[src/rtl/cpld_disp_arbiter.sv]
// cpld_disp_arbiter: round-robin owner of the CPLD LED bank and two hex digits,
// with min/max hold times and a switch-driven override.
module cpld_disp_arbiter #(
   parameter int MIN_HOLD = 50000,
   parameter int MAX_HOLD = 50000000,
   parameter int CW       = 26
) (
   input  logic       clk50,
   input  logic       rstn_in,
   input  logic [1:0] req,
   input  logic [7:0] val0,
   input  logic [7:0] led0,
   input  logic [7:0] val1,
   input  logic [7:0] led1,
   input  logic       force_en,
   input  logic       force_sel,
   output logic [1:0] gnt,
   output logic       busy,
   output logic [7:0] LEDs_out,
   output logic [7:0] disp1_out,
   output logic [7:0] disp2_out
);
   typedef enum logic [1:0] {IDLE, GRANT, HOLD} state_t;
   state_t state, state_nx;
   logic owner, owner_nx, rr_ptr, rr_nx;
   logic [CW-1:0] cnt, cnt_nx, cnt_inc;
   logic frc_rel, hold_rel, at_max;
   logic [7:0] val_sel;

   function automatic logic [7:0] seg(input logic [3:0] n);
      case (n)
         4'h0: seg = 8'h3F;
         4'h1: seg = 8'h06;
         4'h2: seg = 8'h5B;
         4'h3: seg = 8'h4F;
         4'h4: seg = 8'h66;
         4'h5: seg = 8'h6D;
         4'h6: seg = 8'h7D;
         4'h7: seg = 8'h07;
         4'h8: seg = 8'h7F;
         4'h9: seg = 8'h6F;
         4'hA: seg = 8'h77;
         4'hB: seg = 8'h7C;
         4'hC: seg = 8'h39;
         4'hD: seg = 8'h5E;
         4'hE: seg = 8'h79;
         default: seg = 8'h71;
      endcase
   endfunction

   assign cnt_inc  = cnt + CW'(1);
   assign at_max   = cnt >= CW'(MAX_HOLD);
   // override preempts an owner it does not select, or idles when its pick is not requesting
   assign frc_rel  = force_en && (force_sel != owner || !req[force_sel]);
   assign hold_rel = !req[owner] || (at_max && req[~owner]);

   always_ff @(posedge clk50 or negedge rstn_in)
      if (!rstn_in) begin
         state  <= IDLE;
         owner  <= 1'b0;
         cnt    <= '0;
         rr_ptr <= 1'b0;
      end else begin
         state  <= state_nx;
         owner  <= owner_nx;
         cnt    <= cnt_nx;
         rr_ptr <= rr_nx;
      end

   always_comb begin
      state_nx = state;
      owner_nx = owner;
      cnt_nx   = cnt;
      rr_nx    = rr_ptr;
      case (state)
         IDLE: if (force_en ? req[force_sel] : |req) begin
            state_nx = GRANT;
            cnt_nx   = '0;
            owner_nx = force_en ? force_sel : (req[rr_ptr] ? rr_ptr : ~rr_ptr);
         end
         GRANT: begin
            cnt_nx   = cnt_inc;
            state_nx = (cnt_inc == CW'(MIN_HOLD)) ? HOLD : GRANT;
         end
         HOLD: cnt_nx = at_max ? cnt : cnt_inc;
         default: state_nx = IDLE;
      endcase
      if (state != IDLE && (frc_rel || (state == HOLD && hold_rel))) begin
         state_nx = IDLE;
         cnt_nx   = '0;
         rr_nx    = ~owner;
      end
   end

   always_comb begin
      gnt  = (state == IDLE) ? 2'b00 : (owner ? 2'b10 : 2'b01);
      busy = |gnt;
   end

   assign val_sel = owner ? val1 : val0;

   always_ff @(posedge clk50 or negedge rstn_in)
      if (!rstn_in) begin
         LEDs_out  <= 8'h00;
         disp1_out <= 8'h00;
         disp2_out <= 8'h00;
      end else if (state != IDLE) begin
         LEDs_out  <= owner ? led1 : led0;
         disp1_out <= seg(val_sel[7:4]);
         disp2_out <= seg(val_sel[3:0]);
      end
endmodule

[config.mk]
export PLATFORM = ihp-sg13g2
export DESIGN_NAME = cpld_disp_arbiter
export DESIGN_NICKNAME = d
export VERILOG_FILES = /design/src/rtl/cpld_disp_arbiter.sv
export SDC_FILE = /design/constraint.sdc
export NUM_CORES = 1
export LEC_CHECK = 0
export ABC_AREA = 1
export BUFFER_PORTS_ARGS = -buffer_cell sg13g2_buf_2
export CORE_UTILIZATION = 45
export DETAILED_ROUTE_END_ITERATION = 6
export PLACE_DENSITY_LB_ADDON = 0.05
export REMOVE_ABC_BUFFERS = 1
export SLEW_MARGIN = 10
export SYNTH_ARGS = -nofsm -noshare
export SYNTH_HDL_FRONTEND = slang
export SYNTH_SLANG_ARGS = --single-unit
[constraint.sdc]
create_clock -name clk50 -period 1.57 [get_ports clk50]
set_input_delay 0.0785 -clock clk50 [delete_from_list [all_inputs] [get_ports clk50]]
set_output_delay 0.0785 -clock clk50 [all_outputs]
set_load 0.01 [all_outputs]
==> results.yml, run 1 <==
status:
  status: "finished, violations left"
  violations: "negative setup slack"
synth:
  yosysMostFrequentCell: "nand2_1"
  synthCells: 431
  ys_types: 26
  synth_flop_cell: "dfrbpq_1"
  yosys_warnings: 1
  synth_commonest_cells: "nand2_1 (80), inv_1 (57), dfrbpq_1 (52)"
  synth_top_area_cell: "dfrbpq_1"
  synth_seq_cells: 52
  ys_seq_area_share_pct: 44.9
  synth.avg_cell_area_sq_um: 13.2
  synth_top_area_share_pct: 44.9
  synthTopCellsByArea: "dfrbpq_1 (45%), nand2_1 (10%), o21ai_1 (6.7%)"
  mappedNetlistArea_sq_um: 5680
placement:
  dpl.cell_count: 562
  dp.final_hpwl_microns: 9060
  place_congestion: 0.546
  port-buffer-count: 62
cts:
  clockBufferDepth: 2
  cts_buffers: 9
  h-tree-depth: 3
  clock-sinks: 52
  clk_latency_ns: 0.24
  clk_pin_slew_ns: 0.05
  cts_root_buffer: "buf_4"
  cts_tree: "built"
worst_setup_path:
  slowest_delay_ns: 0.20
  cp_data_required_time_ns: 1.69
  critPathArrivalTime_ns: 1.74
  setup.worst_path.end_class: "register"
  path_delay_family: "simple AND/OR/NAND/NOR gates"
  crit_path_cell_trace: "nand2_2 > nor3_2 > nand4_1 > nor3_2 > nand3_1 > nor2b_2 > buf_2 > nand3_1 > nand2_2 > nand2_2 > nor2_2 > nand2_2 > nor2_2 > nand3_1 > nand2_1"
  path_max_fanout: 3
  crit_top_cell: "nand2_2"
  cp-start-kind: "register"
  critPathSlowestCell: "dfrbpq_2"
  crit_buf_inv: 1
  worst-setup-path-type: "reg2reg"
  reg2reg_depth: 15
  crit_cells: 15
sta:
  max_slew_margin_pct: 90.2
  worst_slew_pin_slew_ns: 0.247
  rsz0062_at_grt: "true"
  skew_ns: 0.00996
  fmax_mhz: 618
  maxSlewViolCount: 0
  drv_fanout: 0
  finalCritPeriodShare_pct: 103
  fin_ws_ns: -0.0487
  hold_violations: 0
  setup_viol: 1
  fin_crit_ns: 1.62
  timing.hold.ws_ns: 0.0257
die:
  tap_cells: 0
  die_h_microns: 147
  ios: 65
  dieArea_sq_um: 21700
  placementRows: 29
  die_w_microns: 147
  initial_utilization_pct: 46.3
  core_area_sq_um: 12300
global_routing:
  overflow: 0
  grt_max_degree: 9
  antenna_found_initial: 0
  track_usage_pct: 7.77
  grt_pass1_vias: 3373
  grt_pass1_wl_microns: 19800
route:
  drt-initial-drc-count: 127
  ant_nets: 0
  post_drt_wl_per_cell_microns: 19.7
  viasPerCell: 5.38
  drt_pass1_iterations: 4
  routed_wirelength_microns: 12000
  vias: 3258
  drc_errors: 0
power:
  p_total_mw: 4.70
  leakagePower_nw: 336
  power.density_nw_per_um2: 634
  peakVddDrop_mv: 7.30
job:
  maxCapViolCount: 0
layout:
  n_antenna_cell: 0
  fill_cells: 700
  fin_cells: 606
  layout-drive-gt1-share_pct: 24.3
  nets: 642
  syn2layout_area_growth_pct: 30.6
hold_path:
  min_path_cells: 3
  hold_path.class: "in2reg"
[what timing repair did]
item / CTS / global route
pin swaps: 8 / 23
endpoints found under the setup margin: 28 / 30
setup buffers: 27 / 9
hold buffers: 0 / 1
gates resized for setup: 23 / 33
endpoints found under the hold margin: 0 / 1
[state kept, by name, summed over array words and instances (netlist names)]
signal / cells
cnt: 26
disp2_out: 7
owner: 1
rr_ptr: 1
LEDs_out: 8
disp1_out: 7
state: 2
[metal layers]
metal / wire length [microns] / up-vias / track usage [%]
Metal5: 1 / - / 0
Metal3: 5190 / 60 / 12.1
Metal2: 6420 / 1410 / 19.9
Metal4: 346 / 2 / 0
Metal1: - / 1786 / -
[worst min-delay path, cell delays in order]
cell and delay (ns):
buf_2 0.06, nand2_1 0.04, nand3_1 0.05
[placed cells by master (no fill, tap or decap), drive strengths merged]
cell           n
buf          180
nand2         85
inv           62
dfrbpq        52
nor2          46
o21ai         42
nand2b        33
a21oi         31
nand3         29
a22oi         10
nor3           8
nand4          7
xnor2          5
a21o           4
nor2b          3
nor4           2
and2           2
tielo          2
xor2           1
nand3b         1
dlygate4sd3    1
[final cells by class]
type / instances / area (sq um) / area share [%]
Clock buffer: 9 / 131 / 1.76
Tie cell: 2 / 14.5 / 0.196
Inverter: 58 / 339 / 4.57
Timing Repair Buffer: 172 / 1480 / 20.0
Sequential cell: 52 / 2560 / 34.5
Clock inverter: 4 / 21.8 / 0.294
Multi-Input combinational cell: 309 / 2870 / 38.6
[where the power goes]
| part | internal, mW | total [mW] | switching (mW) |
|---|---|---|---|
| logic | 0.737 | 1.78 | 1.04 |
| registers | 2.28 | 2.40 | 0.123 |
| clock network | 0.219 | 0.519 | 0.299 |
[cells by family (layout without fill, tap and decap cells)]
family,count (synthesis),count (layout),share of synthesized area [%]
AOI/OAI and AO/OA,87,87,14.5
xor gates and xnor gates,6,6,1.53
DFF,52,52,44.9
and+or+nand+nor,216,216,31.9
other,1,2,0.128
buffers and inverters,69,243,7.13
[through the flow]
step / cell area [sq um] / setup TNS [ns] / setup WS, ns / utilization (%)
after floorplan: 5600 / -8.73 / -0.391 / -
after global placement: 6800 / -2.32 / -0.124 / 55.5
after detailed placement: 6800 / -2.44 / -0.119 / 55.5
after CTS: 7240 / -0.359 / -0.0417 / 59.0
after global routing: 7420 / -2.84 / -0.188 / 60.5
final: 7420 / -0.0487 / -0.0487 / 60.5
[path summary, 6_finish.rpt]
kind                         startpoint      endpoint  slack (ns)
setup reg to reg                 cnt[0]      state[1]       -0.05
hold reg to reg            disp2_out[0]  disp2_out[0]        0.30
max in group asynchronous       rstn_in       cnt[23]        0.95
min in group asynchronous       rstn_in   LEDs_out[2]        0.07
setup / recovery                 cnt[0]      state[1]       -0.05
hold / removal                  led1[7]   LEDs_out[7]        0.03
No activity file was read; power rests on OpenSTA's default activity.
==> inputs of run 2 (changes only) <==
Settings changed: PLACE_DENSITY from default to 0.7, PLACE_DENSITY_LB_ADDON 0.05 to default, REMOVE_ABC_BUFFERS 1 to default.
==> run 2 against run 1 <==
The run still ends with negative setup slack unresolved. Clock skew down 0.00068 ns. Die area unchanged. Combinational power up 8%. Clock-buffer cell count unchanged. Non-clock buffer count down 34. Cell count down 5.6%. Maximum frequency down 0.46%. Highest routed layer is now Metal4. Routed wire length down 2.4%.
==> results.yml, run 2 (synthesized netlist as in run 1, its figures left out) <==
sta:
  skew_ns: 0.00929
  fmax_mhz: 615
  maxSlewViolCount: 0
  drv_fanout: 0
  hold_violations: 0
  rsz0062_at_grt: "true"
  max_slew_margin_pct: 90.3
  timing.hold.ws_ns: 0.0362
  setup_viol: 2
  fin_crit_ns: 1.63
  tns_ns: -0.0978
  finalCritPeriodShare_pct: 104
  worst_slew_pin_slew_ns: 0.242
  fin_ws_ns: -0.0562
global_routing:
  busiest_layer: "Metal2"
  grt_util_metal2_pct: 19.0
  grtUsagemetal3_pct: 10.8
  overflow: 0
  grt_pass1_vias: 3047
  grtUsagemetal4_pct: 0
  grt_pass1_wl_microns: 18100
  track_usage_pct: 7.22
  grt_max_degree: 9
  antenna_found_initial: 0
placement:
  dp.final_hpwl_microns: 9030
  place_congestion: 0.480
  dpl.cell_count: 541
  port-buffer-count: 62
die:
  die_w_microns: 147
  dieArea_sq_um: 21700
  die_h_microns: 147
  core_area_sq_um: 12300
  initial_utilization_pct: 46.3
  tap_cells: 0
  ios: 65
  placementRows: 29
cts:
  h-tree-depth: 3
  clk_latency_ns: 0.24
  clock-sinks: 52
  clk_pin_slew_ns: 0.05
  clockBufferDepth: 2
  cts_root_buffer: "buf_4"
  cts_buffers: 9
  cts_tree: "built"
status:
  status: "finished, violations left"
  violations: "negative setup slack"
worst_setup_path:
  worst-setup-path-type: "reg2reg"
  path_max_fanout: 3
  critPathArrivalTime_ns: 1.73
  cp-start-kind: "register"
  cp_data_required_time_ns: 1.68
  setup.worst_path.end_class: "register"
route:
  ant_nets: 0
  drt_pass1_iterations: 4
  vias: 3173
  viasPerCell: 5.55
  drt-initial-drc-count: 209
  routed_wirelength_microns: 11700
  drc_errors: 0
  post_drt_wl_per_cell_microns: 20.4
hold_path:
  hold_path.class: "in2reg"
layout:
  syn2layout_area_growth_pct: 29.4
  layout-drive-gt1-share_pct: 23.6
  nets: 608
  seqCellArea_sq_um: 2560
  fill_cells: 669
  fin_cells: 572
  final_common_cell: "nand2_1"
  multi_input_area_sq_um: 2820
  largest_register_ffs: 26
  reg.largest.list: "cnt: 26 flops, LEDs_out: 8 flops"
  largest-register: "cnt"
  n_antenna_cell: 0
  final_cell_mix: "nand2_1 (71), buf_2 (66), inv_1 (56)"
power:
  power.density_nw_per_um2: 657
  leakagePower_nw: 351
  peakVddDrop_mv: 10.7
  p_total_mw: 4.83
job:
  maxCapViolCount: 0
-- run 2: changes by cell type in the layout (fill, tap and decap cells not counted), sizes merged --
cell         before  now
dlygate4sd3       1    7
buf             180  140
-- run 2: what timing repair did --
action,in CTS,in global routing
hold buffers,1,6
setup buffers,3,8
endpoints found under the hold margin,1,5
resized for setup,6,48
pin swaps,4,19
setup endpoints to repair,8,28
-- run 2: power by group --
part / total [mW] / internal (mW) / switching [mW]
Sequential: 2.40 / 2.28 / 0.117
Combinational: 1.92 / 0.874 / 1.05
Clock: 0.513 / 0.219 / 0.293
-- run 2: critical path: stages, from the launching register on --
cell and delay (ns):
dfrbpq_2 0.21, nand2_2 0.07, nor3_2 0.08, nand4_1 0.17
nor3_2 0.14, nand3_1 0.13, nor2b_2 0.08, buf_1 0.09
buf_1 0.10, nand2_1 0.06, nand2_1 0.04, nand2_1 0.07
nand2_1 0.05, nor2_2 0.04, nand2_2 0.03, nor2_2 0.03
buf_1 0.06, a22oi_1 0.06
-- run 2: final cells by class --
| cell class | instances | area share (%) |
|---|---|---|
| clock buffers | 9 | 1.78 |
| clock inverters | 4 | 0.296 |
| tie cells | 2 | 0.198 |
| repair buffers | 138 | 19.9 |
| inverters | 58 | 4.69 |
| multi-input cells | 309 | 38.3 |
| flip-flops and latches | 52 | 34.8 |
-- run 2: worst paths after layout --
path / cells past startpoint / startpoint / slack, ns / endpoint
max: 17 / cnt[1] / -0.06 / state[0]
min: 3 / led0[6] / 0.04 / LEDs_out[6]
max reg2reg: 17 / cnt[1] / -0.06 / state[0]
min reg2reg: 2 / disp1_out[0] / 0.30 / disp1_out[0]
max in group asynchronous: 4 / rstn_in / 0.69 / LEDs_out[4]
min in group asynchronous: 2 / rstn_in / 0.38 / cnt[11]
-- run 2: stage by stage --
step / utilization, % / setup slack [ns] / cell area, sq um
global route: 59.9 / -0.212 / 7350
finish: 59.9 / -0.0562 / 7350
CTS: 55.9 / -0.0410 / 6850
floorplan: - / -0.0483 / 5690
global placement: 54.2 / 0.0145 / 6640
detailed placement: 54.2 / -0.0383 / 6640
-- run 2: metal layers --
layer,up-vias,share of wire (%),routed length (microns)
Metal2,1397,56,6500
Metal1,1716,-,-
Metal3,60,41,4740
Metal5,-,0,0
Metal4,0,3.7,428
==> inputs of run 3 (changes only) <==
Settings changed: CTS_BUF_LIST from default to sg13g2_buf_16, PLACE_DENSITY 0.7 to 0.67, SLEW_MARGIN 10 to default.
Clock period 1.57 ns to 1.8 ns, I/O delays scaled along.
==> run 3 against run 2 <==
The run now ends clean. Non-clock buffer count is 22 lower. Hold slack better by 0.073 ns. Global-route usage is 0.24 points lower. Final area is 4.0% lower. Clock power is 110% higher. Clock skew is 0.0064 ns lower. Setup slack better by 0.16 ns. Cell count is 3.8% lower. Routed wire length is 4.6% lower. Die area stayed put. Sequential power is 12% lower. Critical path depth is 4 lower. Highest routed layer unchanged.
==> results.yml, run 3 (synthesized netlist as in run 1, its figures left out) <==
power:
  p_total_mw: 4.54
  comb_power_share_pct: 30.2
  leakagePower_nw: 361
  p_seq_share_pct: 46.4
  internal-power_mw: 3.26
  power.density_nw_per_um2: 644
  power_frac_clock_pct: 23.5
  p_sw_mw: 1.28
  swShare_pct: 28.2
  peakVddDrop_mv: 8.07
die:
  tap_cells: 0
  placementRows: 29
  dieArea_sq_um: 21700
  die_w_microns: 147
  die_h_microns: 147
  ios: 65
  initial_utilization_pct: 46.3
  core_area_sq_um: 12300
layout:
  syn2layout_area_growth_pct: 24.2
  n_antenna_cell: 0
  nets: 586
  largest-register: "cnt"
  final_common_cell: "nand2_1"
  reg.largest.list: "cnt: 26 flops, LEDs_out: 8 flops"
  fin_cells: 550
  final_cell_mix: "nand2_1 (80), buf_2 (68), inv_1 (60)"
  layout-drive-gt1-share_pct: 18.9
  largest_register_ffs: 26
global_routing:
  track_usage_pct: 6.98
  grt_max_degree: 9
  antenna_found_initial: 0
  overflow: 0
  grt_pass1_wl_microns: 17700
  grt_pass1_vias: 3032
route:
  routed_wirelength_microns: 11100
  drt_pass1_iterations: 4
  vias: 3114
  ant_nets: 0
  drc_errors: 0
  viasPerCell: 5.66
  drt-initial-drc-count: 174
  post_drt_wl_per_cell_microns: 20.3
hold_path:
  min_path_cells: 3
  hp-start: "led0[3]"
  hold_path.class: "in2reg"
  whs_endpoint: "LEDs_out[3]"
cts:
  cts_buffers: 9
  clockBufferDepth: 2
  h-tree-depth: 3
  cts_hold_buf: 0
  cts_tree: "built"
  cts_root_buffer: "buf_16"
  clk_latency_ns: 0.16
  clk_pin_slew_ns: 0.02
  clock-sinks: 52
worst_setup_path:
  critPathArrivalTime_ns: 1.74
  path_max_fanout: 5
  worst-setup-path-type: "reg2reg"
  rr_endpoint: "state[1]"
  reg2reg_depth: 13
  reg2reg_slack_ns: 0.10
  setup.worst_path.end_class: "register"
  cp_data_required_time_ns: 1.84
  cp-start-kind: "register"
  r2r_start: "cnt[0]"
  critPathLaunch: "cnt[0]"
sta:
  max_slew_margin_pct: 90.9
  drv_fanout: 0
  setup_viol: 0
  hold_violations: 0
  tns_ns: 0
  timing.hold.ws_ns: 0.110
  finalCritPeriodShare_pct: 94.4
  fin_crit_ns: 1.70
  worst_slew_pin_slew_ns: 0.228
  maxSlewViolCount: 0
  skew_ns: 0.00292
  fmax_mhz: 589
  rsz0062_at_grt: "true"
placement:
  place_congestion: 0.480
  dpl.cell_count: 520
  dp.final_hpwl_microns: 8710
  port-buffer-count: 62
job:
  maxCapViolCount: 0
status:
  status: "finished, final reports clean"
run 3: cell types whose count changed in the layout (fill, tap and decap cells not counted), moves of 5 or more:
| cell | change |
|---|---|
| nand2_1 | +9 |
| nand2_2 | -9 |
| buf_4 | -8 |
| buf_1 | -7 |
| buf_8 | -7 |
| dlygate4sd3_1 | -7 |
| buf_16 | +5 |
| dfrbpq_1 | +5 |
| dfrbpq_2 | -5 |
run 3: repair_timing:
action	4_1_cts	5_1_grt
setup endpoints to repair	0	22
setup buffers	0	17
resized for setup	0	12
run 3: worst max path at each step:
| stage | endpoint | slack [ns] | depth (start not counted) |
|---|---|---|---|
| floorplan | state[1] | 0.15 | 14 |
| global route | state[1] | -0.07 | 13 |
| finish | state[1] | 0.10 | 13 |
| global placement | state[1] | 0.17 | 15 |
| CTS | state[1] | 0.09 | 13 |
| detailed placement | state[1] | 0.1 | 13 |
run 3: final cells by class:
cell class	count	area, sq um
fill	710	5210
multi-input combinational	309	2760
sequential	52	2550
timing repair buffer	116	980
clock buffer	9	408
inverter	58	323
clock inverter	4	21.8
tie	2	14.5
run 3: worst max-delay path, stage by stage (launching register included):
cell and delay, ns:
dfrbpq_2 0.20, nand2_2 0.07, nor3_2 0.09, nand4_1 0.21
nor3_2 0.12, nand3_1 0.14, nor2b_2 0.12, nand3_1 0.17
xnor2_1 0.17, nor2_2 0.07, nand2_2 0.06, nor2_2 0.06
nand3_1 0.07, nand2_1 0.04
run 3: through the flow:
stage	util (%)	area (sq um)	setup slack [ns]
finish	57.5	7050	0.101
global route	57.5	7050	-0.0698
CTS	56.1	6880	0.0874
detailed placement	52.6	6450	0.0979
global placement	52.6	6450	0.168
floorplan	-	5690	0.153
run 3: metal layers:
| metal | vias up | global-route usage, % | wire [microns] |
|---|---|---|---|
| Metal1 | 1674 | - | - |
| Metal3 | 62 | 10.6 | 4580 |
| Metal2 | 1378 | 18.2 | 6210 |
| Metal5 | - | 0 | 0 |
| Metal4 | 0 | 0.0426 | 344 |
run 3: power by group through the flow:
| stage | sequential, mW | combinational [mW] | clock, mW |
|---|---|---|---|
| floorplan | 2.14 | 0.814 | 0 |
| global placement | 2.11 | 1.35 | 0 |
| detailed placement | 2.12 | 1.36 | 0 |
| CTS | 2.11 | 1.36 | 1.08 |
| global route | 2.13 | 1.54 | 1.12 |
| finish | 2.11 | 1.37 | 1.07 |
